`config.mk`:
```
export PLATFORM = ihp-sg13g2
export DESIGN_NAME = seq_shifter_flat
export DESIGN_NICKNAME = d
export VERILOG_FILES = /design/src/rtl/seq_shifter_if.sv /design/src/rtl/seq_shifter.sv /design/src/flat_wrapper.sv
export SDC_FILE = /design/constraint.sdc
export NUM_CORES = 1
export LEC_CHECK = 0
export ABC_AREA = 1
export BUFFER_PORTS_ARGS = -buffer_cell sg13g2_buf_2
export CAP_MARGIN = 40
export CORE_MARGIN = 24
export CORE_UTILIZATION = 57
export DETAILED_ROUTE_END_ITERATION = 16
export GPL_TIMING_DRIVEN = 0
export PLACE_DENSITY = 0.93
export SLEW_MARGIN = 20
export SYNTH_ARGS = -nofsm -noshare
export SYNTH_HDL_FRONTEND = slang
export SYNTH_SLANG_ARGS = --single-unit
```
`constraint.sdc`:
```
create_clock -name clk -period 1.3 [get_ports clk]
set_input_delay 0.13 -clock clk [delete_from_list [all_inputs] [get_ports clk]]
set_output_delay 0.13 -clock clk [all_outputs]
set_load 0.01 [all_outputs]
```
`src/rtl/seq_shifter_if.sv`:
```
// Request/response bundle for seq_shifter: operand, opcode and amount in; result and carry out.
// Both directions use valid/ready handshakes, and flush aborts the current operation.
interface seq_shifter_if #(
   parameter int unsigned WIDTH   = 16,
   parameter int unsigned SHAMT_W = 5
);
   logic               in_valid;
   logic               in_ready;
   logic [2:0]         op;
   logic [SHAMT_W-1:0] amt;
   logic [WIDTH-1:0]   bin;
   logic               flush;
   logic               out_valid;
   logic               out_ready;
   logic [WIDTH-1:0]   out;
   logic               carry;

   modport master (
      output in_valid, op, amt, bin, flush, out_ready,
      input  in_ready, out_valid, out, carry
   );

   modport slave (
      input  in_valid, op, amt, bin, flush, out_ready,
      output in_ready, out_valid, out, carry
   );
endinterface

```
`src/rtl/seq_shifter.sv`:
```
// Multi-cycle shifter/rotator: shifts up to STEP bits per clock (LSL/LSR/ASR/ROL/ROR).
// Reports the last bit shifted out as carry, with valid/ready handshakes on both sides.
module seq_shifter #(
   parameter int unsigned WIDTH   = 16,
   parameter int unsigned SHAMT_W = 5,
   parameter int unsigned STEP    = 1
) (
   input logic          clk,
   input logic          reset_n,
   seq_shifter_if.slave bus
);

   localparam logic [2:0] OpLsl = 3'b001;
   localparam logic [2:0] OpLsr = 3'b010;
   localparam logic [2:0] OpAsr = 3'b011;
   localparam logic [2:0] OpRol = 3'b100;
   localparam logic [2:0] OpRor = 3'b101;

   typedef enum logic [1:0] {StIdle, StShift, StDone} state_e;

   state_e             state_q, state_d;
   logic [2:0]         op_q, op_d;
   logic [SHAMT_W-1:0] cnt_q, cnt_d;
   logic [WIDTH-1:0]   work_q, work_d;
   logic [WIDTH-1:0]   out_q, out_d;
   logic               carry_q, carry_d;

   logic [31:0]        step_s;
   logic [WIDTH-1:0]   step_w;
   logic               step_c;

   function automatic logic is_pass(input logic [2:0] o);
      return (o == 3'b000) || (o[2:1] == 2'b11);
   endfunction

   // One clock's worth of work: min(STEP, count) single-bit steps chained combinationally.
   always_comb begin
      step_s = (32'(cnt_q) < STEP) ? 32'(cnt_q) : 32'(STEP);
      step_w = work_q;
      step_c = 1'b0;
      for (int unsigned i = 0; i < STEP; i++) begin
         if (i < step_s) begin
            case (op_q)
               OpLsl: begin
                  step_c = step_w[WIDTH-1];
                  step_w = {step_w[WIDTH-2:0], 1'b0};
               end
               OpLsr: begin
                  step_c = step_w[0];
                  step_w = {1'b0, step_w[WIDTH-1:1]};
               end
               OpAsr: begin
                  step_c = step_w[0];
                  step_w = {step_w[WIDTH-1], step_w[WIDTH-1:1]};
               end
               OpRol: begin
                  step_c = step_w[WIDTH-1];
                  step_w = {step_w[WIDTH-2:0], step_w[WIDTH-1]};
               end
               OpRor: begin
                  step_c = step_w[0];
                  step_w = {step_w[0], step_w[WIDTH-1:1]};
               end
               default: ;
            endcase
         end
      end
   end

   always_comb begin
      state_d = state_q;
      op_d    = op_q;
      cnt_d   = cnt_q;
      work_d  = work_q;
      out_d   = out_q;
      carry_d = carry_q;

      if (bus.flush) begin
         // Abort without touching the presented result.
         state_d = StIdle;
      end else begin
         unique case (state_q)
            StIdle: begin
               if (bus.in_valid) begin
                  op_d   = bus.op;
                  cnt_d  = bus.amt;
                  work_d = bus.bin;
                  if (is_pass(bus.op) || (bus.amt == '0)) begin
                     out_d   = bus.bin;
                     carry_d = 1'b0;
                     state_d = StDone;
                  end else begin
                     state_d = StShift;
                  end
               end
            end
            StShift: begin
               work_d = step_w;
               cnt_d  = cnt_q - SHAMT_W'(step_s);
               if (32'(cnt_q) == step_s) begin
                  out_d   = step_w;
                  carry_d = step_c;
                  state_d = StDone;
               end
            end
            StDone: begin
               if (bus.out_ready) state_d = StIdle;
            end
            default: state_d = StIdle;
         endcase
      end
   end

   always_ff @(posedge clk or negedge reset_n) begin
      if (!reset_n) begin
         state_q <= StIdle;
         op_q    <= '0;
         cnt_q   <= '0;
         work_q  <= '0;
         out_q   <= '0;
         carry_q <= 1'b0;
      end else begin
         state_q <= state_d;
         op_q    <= op_d;
         cnt_q   <= cnt_d;
         work_q  <= work_d;
         out_q   <= out_d;
         carry_q <= carry_d;
      end
   end

   assign bus.in_ready  = (state_q == StIdle);
   assign bus.out_valid = (state_q == StDone);
   assign bus.out       = out_q;
   assign bus.carry     = carry_q;

endmodule
```
`src/flat_wrapper.sv`:
```
// flat-port wrapper written by rule: the top's interface ports become plain ports
module seq_shifter_flat 
#(
   parameter int unsigned WIDTH   = 16,
   parameter int unsigned SHAMT_W = 5,
   parameter int unsigned STEP    = 1
)
  (clk, reset_n, bus_in_valid, bus_op, bus_amt, bus_bin, bus_flush, bus_out_ready, bus_in_ready, bus_out_valid, bus_out, bus_carry);
  seq_shifter_if #(.WIDTH(WIDTH), .SHAMT_W(SHAMT_W)) bus_i ();
  input logic clk;
  input logic reset_n;
  input wire logic [$bits(bus_i.in_valid)-1:0] bus_in_valid;
  input wire logic [$bits(bus_i.op)-1:0] bus_op;
  input wire logic [$bits(bus_i.amt)-1:0] bus_amt;
  input wire logic [$bits(bus_i.bin)-1:0] bus_bin;
  input wire logic [$bits(bus_i.flush)-1:0] bus_flush;
  input wire logic [$bits(bus_i.out_ready)-1:0] bus_out_ready;
  output wire logic [$bits(bus_i.in_ready)-1:0] bus_in_ready;
  output wire logic [$bits(bus_i.out_valid)-1:0] bus_out_valid;
  output wire logic [$bits(bus_i.out)-1:0] bus_out;
  output wire logic [$bits(bus_i.carry)-1:0] bus_carry;
  assign bus_i.in_valid = bus_in_valid;
  assign bus_i.op = bus_op;
  assign bus_i.amt = bus_amt;
  assign bus_i.bin = bus_bin;
  assign bus_i.flush = bus_flush;
  assign bus_i.out_ready = bus_out_ready;
  assign bus_in_ready = bus_i.in_ready;
  assign bus_out_valid = bus_i.out_valid;
  assign bus_out = bus_i.out;
  assign bus_carry = bus_i.carry;
  seq_shifter #(.WIDTH(WIDTH), .SHAMT_W(SHAMT_W), .STEP(STEP)) u_core (.clk(clk), .reset_n(reset_n), .bus(bus_i));
endmodule
```
# Word-level counts from Yosys, hierarchy flattened
# Index checks and enable logic that the tools add are counted.
totals:
  regBits: 43
  output_inout_bits: 19
op_classes:
  add_sub_neg: 1
  order_cmp: 2
  n_eq_ne: 15
  n_mux: 23
  n_bitwise: 1
  n_reduce_logical: 12
ops:
  columns: ["cell", "count"]
  rows:
  - ["16-bit two-way mux", 5]
  - ["16-bit case mux with 5 select lines", 1]
  - ["16-bit case mux with 2 select lines", 2]
  - ["5-bit by 32-bit == test with 1-bit output", 1]
  - ["1-bit by 32-bit less-than comparator with 1-bit output, first input constant", 1]
  - ["2-bit two-way mux", 5]
  - ["5-bit two-way mux", 2]
  - ["5-bit case mux with 2 select lines", 1]
  - ["3-bit AND reduction", 3]
  - ["3-bit by 2-bit == test with 1-bit output, second input constant", 2]
  - ["3-bit == test, second input constant", 2]
  - ["3-bit inequality test, second input constant", 2]
  - ["2-bit case mux with 3 select lines", 1]
  - ["5-bit zero test", 1]
  - ["5-bit by 1-bit less-than comparator with 1-bit output, second input constant", 1]
  - ["5-bit AND reduction", 1]
  - ["5-bit subtractor", 1]
  - ["2-bit == test, second input constant", 2]
  - ["1-bit two-way mux", 4]
  - ["2-bit by 1-bit inequality test with 1-bit output, second input constant", 2]
  - ["1-bit case mux with 2 select lines", 2]
  - ["3-bit by 1-bit == test with 1-bit output, second input constant", 1]
  - ["3-bit zero test", 1]
  - ["3-bit by 2-bit inequality test with 1-bit output, second input constant", 1]
  - ["8 further kinds", 9]

# Longest topological paths before layout
# Gate-level depths: netlist (run 1).
logic_depth:
  ltp_word: 7
  mapped_depth: 11
  ltp_nobuf: 10

# Worst setup path after synthesis (run 1)
# OpenSTA, ideal clock, no wires.
synth_timing:
  kind: "reg2reg"
  startpoint: "register u_core.op_q[0]"
  endpoint: "register u_core.out_q[0], in the netlist u_core.bus.out[0]"
  arrival_time_ps: 898
  required_ps: 1181
  slack_ps: 283
  path_stages_with_launch: 11
  n_path_buf: 1
  synth_period_minus_slack_ps: 1017
  cell_sequence: "dfrbpq_1 -> inv_2 -> nor3_1 -> nor2_2 -> nand2_2 -> nand2_2 -> buf_8 -> nand3_1 -> nand3_1 -> nand2_1 -> nand2_1"
synth_via:
  elab_chain_len: 5
  elab_cells_between_ends: 9
  classes_between: "eq/ne (5); mux (4)"
synth_lines:
  columns: ["element", "line", "rtl"]
  rows:
  - ["start, declared", "seq_shifter.sv:22", "logic [2:0] op_q, op_d;"]
  - ["start signal, assigned", "seq_shifter.sv:124", "op_q <= op_d;"]
  - ["3-bit == test, or another cell as far along", "seq_shifter.sv:43", "case (op_q)"]
  - ["16-bit case mux with 5 select lines (*)", "seq_shifter.sv:43", null]
  - ["16-bit two-way mux (*)", "seq_shifter.sv:42", "if (i < step_s) begin"]
  - ["16-bit two-way mux (*)", "seq_shifter.sv:100", "if (32'(cnt_q) == step_s) begin"]
  - ["16-bit case mux with 2 select lines (*)", "seq_shifter.sv:82", "unique case (state_q)"]
  - ["end signal, assigned", "seq_shifter.sv:127", "out_q <= out_d;"]
  - ["end, declared", "seq_shifter.sv:25", "logic [WIDTH-1:0] out_q, out_d;"]
# Mark *: on every way between the ends. The rest lies on a longest branch, timed or not. The select of a mux whose other input is x is not followed.
# A chain may end at the register's enable or synchronous reset.

# Worst setup path in the final report (run 1)
layout_timing:
  startpoint: "register u_core.state_q[0]"
  endpoint: "register u_core.out_q[4], in the netlist u_core.bus.out[4]"
layout_via:
  elab_chain_len: 3
  elab_cells_between_ends: 8
  classes_between: "eq/ne (4); mux (1); reduce/logical (3)"
layout_lines:
  columns: ["element", "line", "rtl"]
  rows:
  - ["start, declared", "seq_shifter.sv:21", "state_e state_q, state_d;"]
  - ["start signal, assigned", "seq_shifter.sv:116", "state_q <= StIdle;"]
  - ["start signal, assigned", "seq_shifter.sv:123", "state_q <= state_d;"]
  - ["2-bit by 1-bit == test with 1-bit output or 2-bit zero test (tied branches)", "seq_shifter.sv:82", null]
  - ["2-bit by 1-bit inequality test with 1-bit output (no line), or another cell as far along", null, null]
  - ["5-bit AND reduction (no line)", null, null]
# Several ways; a longest one is shown, not always the timed one.

==> results.py, run 1 <==
metrics = {
    "placed_design": {
        "hpwl_um": 8700,
        "portBuffers": 47,
        "gp_congestion": 0.503,
        "pre_cts_slack_ps": -390,
    },
    "cts": {
        "cts_tree": "done",
        "cts_buffers": 9,
        "cts_sinks": 43,
        "htree_levels": 3,
        "path_clk_slew_ps": 50,
        "cts_hold_buf": 0,
        "clkLatencyLatePin_ps": 240,
        "clk_path_buf_depth": 2,
        "cts_root_buffer": "buf_4",
    },
    "die": {
        "rows": 23,
        "initial_utilization": 0.595,
        "dieArea_um2": 19300,
        "dieWidth_um": 139,
        "coreArea_um2": 7890,
        "pin_count": 48,
        "well_tap_count": 0,
        "die_h_um": 139,
    },
    "timing": {
        "worst_slack_ps": 31.0,
        "fmax_mhz": 788,
        "finalCritPeriodShare": 0.976,
        "tightest_slew_ps": 245,
        "setup_viol": 0,
        "finalMaxSlewViolations": 0,
        "relSlewSlack": 0.902,
        "rsz0062_at_grt": "true",
        "fin_skew_ps": 6.08,
        "drv_fanout": 0,
        "setup_tns_ps": 0,
        "finalHoldViolations": 0,
        "min_period_ps": 1270,
        "worst_hold_slack_ps": 84.7,
    },
    "pwr": {
        "power.density_nw_per_um2": 1040,
        "ir_worst_vdd_v": 0.0101,
        "power_uw": 6080,
        "cellLeakagePower_uw": 0.168,
    },
    "synth": {
        "ys_seq_area_frac": 0.449,
        "synth-seq-cells": 43,
        "netlist_top_cells_area": "dfrbpq_1 45%, nand2_1 21%, nor2_1 6.0%, nand3_1 5.4%, o21ai_1 4.8%",
        "synth.avg_cell_area_um2": 13.2,
        "synthDistinctLibCells": 23,
        "syn_area_um2": 4690,
        "yosys_warnings": 1,
        "synth_top_area_cell": "dfrbpq_1",
        "netlist.area_leader.share": 0.449,
        "syn_inst": 355,
        "synth_nets": 384,
    },
    "min_path": {
        "hold_class": "input pin to flop",
        "hold_depth": 3,
        "min-delay-start": "bus_op[0]",
    },
    "global_routing": {
        "grt_pass1_vias": 2724,
        "grt_max_degree": 9,
        "grt_overflow": 0,
        "grt.total_usage": 0.0833,
        "grt_pass1_wl_um": 17900,
        "antenna_found_initial": 0,
    },
    "critical_path": {
        "cp_max_fo": 8,
        "worstPathArrival_ps": 1380,
        "r2r-start": "u_core.state_q[0]$_DFFE_PN0P_",
        "rr_worst_depth": 13,
        "cp.required_ps": 1410,
        "crit_type": "flop to flop",
        "critPathLaunchType": "flop",
        "end_kind": "flop",
        "critPathLaunch": "u_core.state_q[0]$_DFFE_PN0P_",
    },
    "drt": {
        "totalWireLength_um": 12300,
        "vias_per_cell": 6.29,
        "drtAntennaViolNets": 0,
        "vias": 2939,
        "dr.pass1.iters": 4,
        "wire_per_inst_um": 26.3,
        "drt_iter0_drc": 337,
        "drt_drc_violations_left": 0,
    },
    "final_layout": {
        "area_growth_pct": 24.5,
        "fillerInstances": 363,
        "utilization": 0.741,
        "diodes": 0,
        "final_nets": 493,
        "drive_above_1_share": 0.255,
    },
    "outcome": {
        "outcome": "finished, final reports clean",
    },
    "flow_run": {
        "cap_violations": 0,
    },
}
## report_power, final
group | switching (uW) | total, uW | internal, uW
Clock | 330 | 596 | 266
Combinational | 1430 | 2520 | 1090
Sequential | 334 | 2960 | 2630
Total | 2100 | 6080 | 3980
## worst max-delay path: stages, from the launching register on
cell and delay, ps:
dfrbpq_2 210, nor2_2 40, nand2b_1 60, nand2_2 90
buf_8 100, inv_4 40, nand2_2 60, nor2_2 120
buf_8 110, buf_8 80, buf_8 70, buf_8 70
nand2_1 50, nand2_1 40
## cells in the mapped netlist, drive strengths merged
master  instances
nor3           10
a21oi          10
nand2b          7
buf            13
nor2b           3
nand4           1
dfrbpq         43
and2            1
inv            24
nand3          28
a22oi           2
o21ai          25
nand2         145
nor2           43
## placed cells by master (no fill, tap or decap), drive strengths merged, types with 3 or more instances in the layout
cell    netlist  final
nand2       145    145
inv          24     29
buf          13    120
nand2b        7      7
nor3         10     10
nand3        28     28
o21ai        25     25
nor2         43     43
dfrbpq       43     43
a21oi        10     10
nor2b         3      3
## area by class of cell
cell class,count,area [um2],share of cell area
plain buffers,13,232,0.0397
flip-flops and latches,43,2120,0.362
clock buffers,9,131,0.0223
multi-input cells,275,2250,0.385
repair buffers,98,933,0.160
inverters,24,156,0.0267
clock inverters,5,27.2,0.00466
## cells by family (layout without fill, tap and decap cells)
kind of cell	Yosys count	after routing	share of synthesized area
compound gates	37	37	0.0723
buf+inv	37	149	0.0796
flops	43	43	0.449
simple gates	238	238	0.399
## routing by layer
layer	vias up	track usage	routed length [um]
Metal1	1380	-	-
Metal2	1331	0.220	5990
Metal3	220	0.118	4940
Metal4	8	0.00691	1250
Metal5	-	0.00166	110
## state kept, by name (all words and copies together), names as in the netlist
name / cells
u_core.bus.out: 16
u_core.bus.carry: 1
u_core.state_q: 2
u_core.work_q: 16
u_core.op_q: 3
u_core.cnt_q: 5
## repair_timing
item,4_1_cts,5_1_grt
cloned,0,0
pin swaps,1,11
setup endpoints to repair,40,40
setup buffers,13,20
gates resized for setup,23,24
## metrics by stage
stage | cells | cell area, um2
after floorplan | 355 | 4690
after global placement | 402 | 5120
after detailed placement | 424 | 5280
after CTS | 451 | 5610
after global routing | 467 | 5850
final | 467 | 5850
## worst paths after layout
kind,endpoint,slack (ps)
worst max-delay path,u_core.bus.out[4]$_DFFE_PN0P_,30
worst min-delay path,u_core.op_q[0]$_DFFE_PN0P_,80
worst max register to register,u_core.bus.out[4]$_DFFE_PN0P_,30
worst min register to register,u_core.bus.out[3]$_DFFE_PN0P_,290
max in group asynchronous,u_core.bus.out[12]$_DFFE_PN0P_,690
min in group asynchronous,u_core.work_q[15]$_DFFE_PN0P_,180
Power figures use the tool's default switching activity.
==> run 2, diff against run 1 <==
--- a/config.mk
+++ b/config.mk
@@ -12,6 +12,7 @@
 export CORE_UTILIZATION = 57
 export DETAILED_ROUTE_END_ITERATION = 16
 export GPL_TIMING_DRIVEN = 0
+export HOLD_SLACK_MARGIN = 0.12
 export PLACE_DENSITY = 0.93
 export SLEW_MARGIN = 20
 export SYNTH_ARGS = -nofsm -noshare
==> run 2 against run 1 <==
Effect of this change: the flow now finishes with violations (negative setup slack); flip-flop and latch count unchanged; cell count increased by 1.3%; non-clock buffer count is 6 higher; total power is 2.6% higher; worst setup slack lost 37 ps; count of clock-buffer cells in the layout did not move; sequential power barely moved; global-route usage is 0.41 points higher; routed wire length up 10%; final area rose by 2.3%; combinational power is 6% higher; critical path type is now input pin to flop.
==> results.py, run 2 (synthesized netlist as in run 1, its figures left out) <==
metrics = {
    "cts": {
        "cts_buffers": 9,
        "path_clk_slew_ps": 50,
        "clk_path_buf_depth": 2,
        "clkLatencyLatePin_ps": 240,
        "cts_root_buffer": "buf_4",
        "htree_levels": 3,
        "cts_sinks": 43,
        "cts_tree": "done",
    },
    "die": {
        "well_tap_count": 0,
        "die_h_um": 139,
        "dieWidth_um": 139,
        "initial_utilization": 0.595,
        "coreArea_um2": 7890,
        "dieArea_um2": 19300,
        "pin_count": 48,
        "rows": 23,
    },
    "drt": {
        "wire_per_inst_um": 28.7,
        "drtAntennaViolNets": 0,
        "vias": 3125,
        "drt_iter0_drc": 331,
        "drt_drc_violations_left": 0,
        "totalWireLength_um": 13600,
        "dr.pass1.iters": 5,
        "vias_per_cell": 6.61,
    },
    "outcome": {
        "outcome": "finished with violations",
        "violations": "negative setup slack",
    },
    "pwr": {
        "p_sw_frac": 0.356,
        "seqPwrFrac": 0.477,
        "clock_power_share": 0.096,
        "pwr-share-comb": 0.427,
        "ir_worst_vdd_v": 0.0373,
        "power_uw": 6240,
        "cellLeakagePower_uw": 0.162,
        "internal_power_uw": 4020,
        "power.density_nw_per_um2": 1040,
        "power_switching_uw": 2220,
    },
    "final_layout": {
        "final_common_cell": "nand2_1",
        "layout_common_cells": "133 x nand2_1, 53 x buf_2, 39 x buf_1",
        "drive_above_1_share": 0.252,
        "post-route-cell-area_um2": 5980,
        "fillerInstances": 355,
        "diodes": 0,
        "area_growth_pct": 27.4,
        "final_nets": 499,
    },
    "global_routing": {
        "grt.total_usage": 0.0874,
        "antenna_found_initial": 0,
        "grt_overflow": 0,
        "grt_pass1_wl_um": 18800,
        "grt_max_degree": 9,
        "grt_pass1_vias": 2818,
    },
    "timing": {
        "tightest_slew_ps": 251,
        "setup_viol": 3,
        "worst_slack_ps": -5.83,
        "rsz0062_at_grt": "true",
        "setup_tns_ps": -13.1,
        "worst_hold_slack_ps": 160,
        "relSlewSlack": 0.900,
        "finalHoldViolations": 0,
        "fmax_mhz": 766,
        "finalCritPeriodShare": 1.00,
        "finalMaxSlewViolations": 0,
        "fin_skew_ps": 7.34,
        "drv_fanout": 0,
        "min_period_ps": 1310,
    },
    "critical_path": {
        "worstPathArrival_ps": 1420,
        "cp.required_ps": 1420,
        "critPathLaunchType": "input pin",
        "end_kind": "flop",
        "cp_max_fo": 8,
        "crit_type": "input pin to flop",
    },
    "min_path": {
        "hold_class": "input pin to flop",
    },
    "placed_design": {
        "portBuffers": 47,
        "pre_cts_slack_ps": -390,
        "hpwl_um": 8700,
        "gp_congestion": 0.503,
        "placed_area_um2": 5280,
    },
    "flow_run": {
        "cap_violations": 0,
    },
}
==> run 2: repair_timing <==
item / in CTS / in global routing
cloned: 0 / 0
endpoints found under the hold margin: 7 / 0
setup endpoints to repair: 40 / 40
resized for setup: 23 / 29
hold buffers: 6 / 0
pin swaps: 1 / 13
setup buffers: 13 / 22
==> run 2: cell type report <==
| class | count | area, um2 | share of cell area |
|---|---|---|---|
| clock buffers | 9 | 131 | 0.0218 |
| plain buffers | 13 | 241 | 0.0403 |
| inverters | 24 | 160 | 0.0267 |
| clock inverters | 5 | 27.2 | 0.00455 |
| repair buffers | 104 | 1050 | 0.175 |
| multi-input cells | 275 | 2260 | 0.378 |
| flip-flops and latches | 43 | 2120 | 0.354 |
==> run 2: metrics by stage <==
stage          std cells   util
2_1_floorplan        355      -
3_3_place_gp         402  0.649
3_5_place_dp         424  0.669
4_1_cts              457  0.724
5_1_grt              473  0.758
6_report             473  0.758
==> run 2: routing by layer <==
layer	global-route usage	up-vias	wire length, um
Metal3	0.121	275	5390
Metal1	-	1393	-
Metal4	0.00954	14	1690
Metal2	0.231	1443	6390
Metal5	0.00203	-	119
==> run 2: worst max-delay path: stages <==
cell	delay, ps
dlygate4sd3_1	360
buf_2	90
o21ai_1	150
a21oi_2	120
nor2_2	140
buf_8	110
buf_16	70
buf_8	70
buf_8	80
nand2_1	60
nand2_1	40
==> run 2: worst paths after layout <==
kind	start	end	slack [ps]	depth (start not counted)
max	bus_op[0]	u_core.bus.out[2]$_DFFE_PN0P_	-6	11
min	bus_amt[0]	u_core.cnt_q[0]$_DFFE_PN0P_	160	3
max reg2reg	u_core.state_q[1]$_DFFE_PN0P_	u_core.cnt_q[2]$_DFFE_PN0P_	30	9
min reg2reg	u_core.bus.out[3]$_DFFE_PN0P_	u_core.bus.out[3]$_DFFE_PN0P_	290	2
max in group asynchronous	reset_n	u_core.bus.out[12]$_DFFE_PN0P_	670	3
min in group asynchronous	reset_n	u_core.work_q[15]$_DFFE_PN0P_	200	2
==> run 2: power by group through the flow <==
stage | Combinational (uW) | Sequential [uW] | Clock, uW
after detailed placement | 2060 | 2950 | 0
after global routing | 2860 | 3020 | 646
after global placement | 1890 | 2920 | 0
after CTS | 2190 | 2930 | 592
final | 2660 | 2980 | 600
after floorplan | 1320 | 2910 | 0
==> run 3, diff against run 2 <==
--- a/config.mk
+++ b/config.mk
@@ -9,11 +9,11 @@
 export BUFFER_PORTS_ARGS = -buffer_cell sg13g2_buf_2
 export CAP_MARGIN = 40
 export CORE_MARGIN = 24
-export CORE_UTILIZATION = 57
+export CORE_UTILIZATION = 50
 export DETAILED_ROUTE_END_ITERATION = 16
 export GPL_TIMING_DRIVEN = 0
 export HOLD_SLACK_MARGIN = 0.12
-export PLACE_DENSITY = 0.93
+export PLACE_DENSITY = 0.84
 export SLEW_MARGIN = 20
 export SYNTH_ARGS = -nofsm -noshare
 export SYNTH_HDL_FRONTEND = slang
==> run 3 against run 2 <==
Effect of this change: the flow now finishes without violations; flip-flop and latch count stayed put; first-iteration DRC count shrank 6.9%; global-route usage down 1.3 points; via count down 9.2%; critical endpoint is now u_core.work_q[4]$_DFFE_PN0P_; largest power group unchanged.
==> results.py, run 3 (synthesized netlist as in run 1, its figures left out) <==
metrics = {
    "cts": {
        "clkLatencyLatePin_ps": 230,
        "cts_sinks": 43,
        "cts_tree": "done",
        "path_clk_slew_ps": 50,
        "htree_levels": 3,
        "clk_path_buf_depth": 2,
        "cts_root_buffer": "buf_4",
        "cts_buffers": 9,
    },
    "drt": {
        "drtAntennaViolNets": 0,
        "vias": 2838,
        "wire_per_inst_um": 25.1,
        "drt_drc_violations_left": 0,
        "drt_iter0_drc": 308,
        "totalWireLength_um": 11700,
        "vias_per_cell": 6.06,
        "dr.pass1.iters": 4,
    },
    "critical_path": {
        "crit_type": "flop to flop",
        "critical_path.cell_chain": "inv_2, nor3_2, nor2_2, buf_8, nand2_2, nand2_2, buf_8, buf_4, nand3_1, nand3_1, nand2_1, nand2_1",
        "end_kind": "flop",
        "critPathSlowestCell": "dfrbpq_2",
        "cp.required_ps": 1420,
        "cp_max_fo": 8,
        "max_stage_delay_ps": 230,
        "worstPathArrival_ps": 1360,
        "critPathLaunchType": "flop",
        "r2r_setup_slack_ps": 60,
    },
    "timing": {
        "min_period_ps": 1240,
        "finalMaxSlewViolations": 0,
        "finalHoldViolations": 0,
        "fmax_mhz": 809,
        "fin_skew_ps": 4.80,
        "relSlewSlack": 0.899,
        "finalCritPeriodShare": 0.951,
        "drv_fanout": 0,
        "setup_viol": 0,
        "tightest_slew_ps": 252,
    },
    "die": {
        "initial_utilization": 0.536,
        "dieArea_um2": 21000,
        "coreArea_um2": 8750,
        "pin_count": 48,
        "rows": 24,
        "dieWidth_um": 145,
        "die_h_um": 145,
        "well_tap_count": 0,
    },
    "global_routing": {
        "grt.total_usage": 0.0744,
        "grt_pass1_vias": 2721,
        "grt_pass1_wl_um": 17800,
        "antenna_found_initial": 0,
        "grt_max_degree": 9,
        "grt_overflow": 0,
    },
    "final_layout": {
        "post-route-cell-area_um2": 5970,
        "final_nets": 494,
        "final_common_cell": "nand2_1",
        "regArea_um2": 2120,
        "fillerInstances": 439,
        "diodes": 0,
        "multi_input_area_um2": 2260,
        "area_growth_pct": 27.3,
        "drive_above_1_share": 0.259,
        "layout_common_cells": "130 x nand2_1, 53 x buf_2, 38 x nor2_1",
    },
    "pwr": {
        "power.density_nw_per_um2": 1010,
        "cellLeakagePower_uw": 0.214,
        "power_uw": 6010,
        "ir_worst_vdd_v": 0.00759,
    },
    "placed_design": {
        "portBuffers": 47,
        "gp_congestion": 0.503,
        "hpwl_um": 8660,
        "placed_area_um2": 5280,
    },
    "outcome": {
        "outcome": "finished, final reports clean",
    },
    "flow_run": {
        "cap_violations": 0,
    },
    "min_path": {
        "hold_class": "input pin to flop",
    },
}
[run 3: worst paths after layout]
kind	start	end	cells after the start
worst max-delay path	u_core.op_q[2]$_DFFE_PN0P_	u_core.work_q[4]$_DFFE_PN0P_	12
worst min-delay path	bus_amt[0]	u_core.cnt_q[0]$_DFFE_PN0P_	3
worst max register to register	u_core.op_q[2]$_DFFE_PN0P_	u_core.work_q[4]$_DFFE_PN0P_	12
worst min register to register	u_core.bus.out[4]$_DFFE_PN0P_	u_core.bus.out[4]$_DFFE_PN0P_	2
max in group asynchronous	reset_n	u_core.work_q[10]$_DFFE_PN0P_	3
min in group asynchronous	reset_n	u_core.work_q[0]$_DFFE_PN0P_	2
[run 3: per-stage QoR]
stage,hold WS (ps),util,setup slack (ps),setup TNS (ps),std cells
2_1_floorplan,227,-,283,0,355
3_3_place_gp,281,0.585,84.8,0,402
3_5_place_dp,283,0.603,-375,-8320,424
4_1_cts,133,0.653,6.37,0,457
5_1_grt,135,0.682,-28.9,-110,468
6_report,148,0.682,63.5,0,468
[run 3: final cells by class]
type                       count  area share
multi-input combinational    275       0.378
sequential                    43       0.354
timing repair buffer          99       0.170
buffer                        13      0.0443
inverter                      24      0.0261
clock buffer                   9      0.0219
clock inverter                 5     0.00456
[run 3: report_power, final]
part	internal, uW	switching [uW]	total [uW]
Combinational	1090	1370	2460
Sequential	2630	319	2950
Clock	267	334	600
[run 3: timing repair]
item	in CTS	in global routing
pin swaps	2	8
endpoints found under the hold margin	6	0
hold buffers	6	0
gates resized for setup	24	28
setup endpoints to repair	40	39
setup buffers	13	14
[run 3: worst max-delay path: cells and delay by family, from the launching register on]
kind	cells	cell delay, ps
flip-flops	1	230
buffers and inverters	4	330
AND/OR/NAND/NOR	8	570
[run 3: layer usage]
metal   wire (um)  vias to the layer above  part of all wire  global-route usage
Metal1          -                     1384                 -                   -
Metal2       5820                     1301              0.50               0.190
Metal3       5120                      149              0.44               0.115
Metal4        765                        4             0.065             0.00150
Metal5         32                        -            0.0027                   0
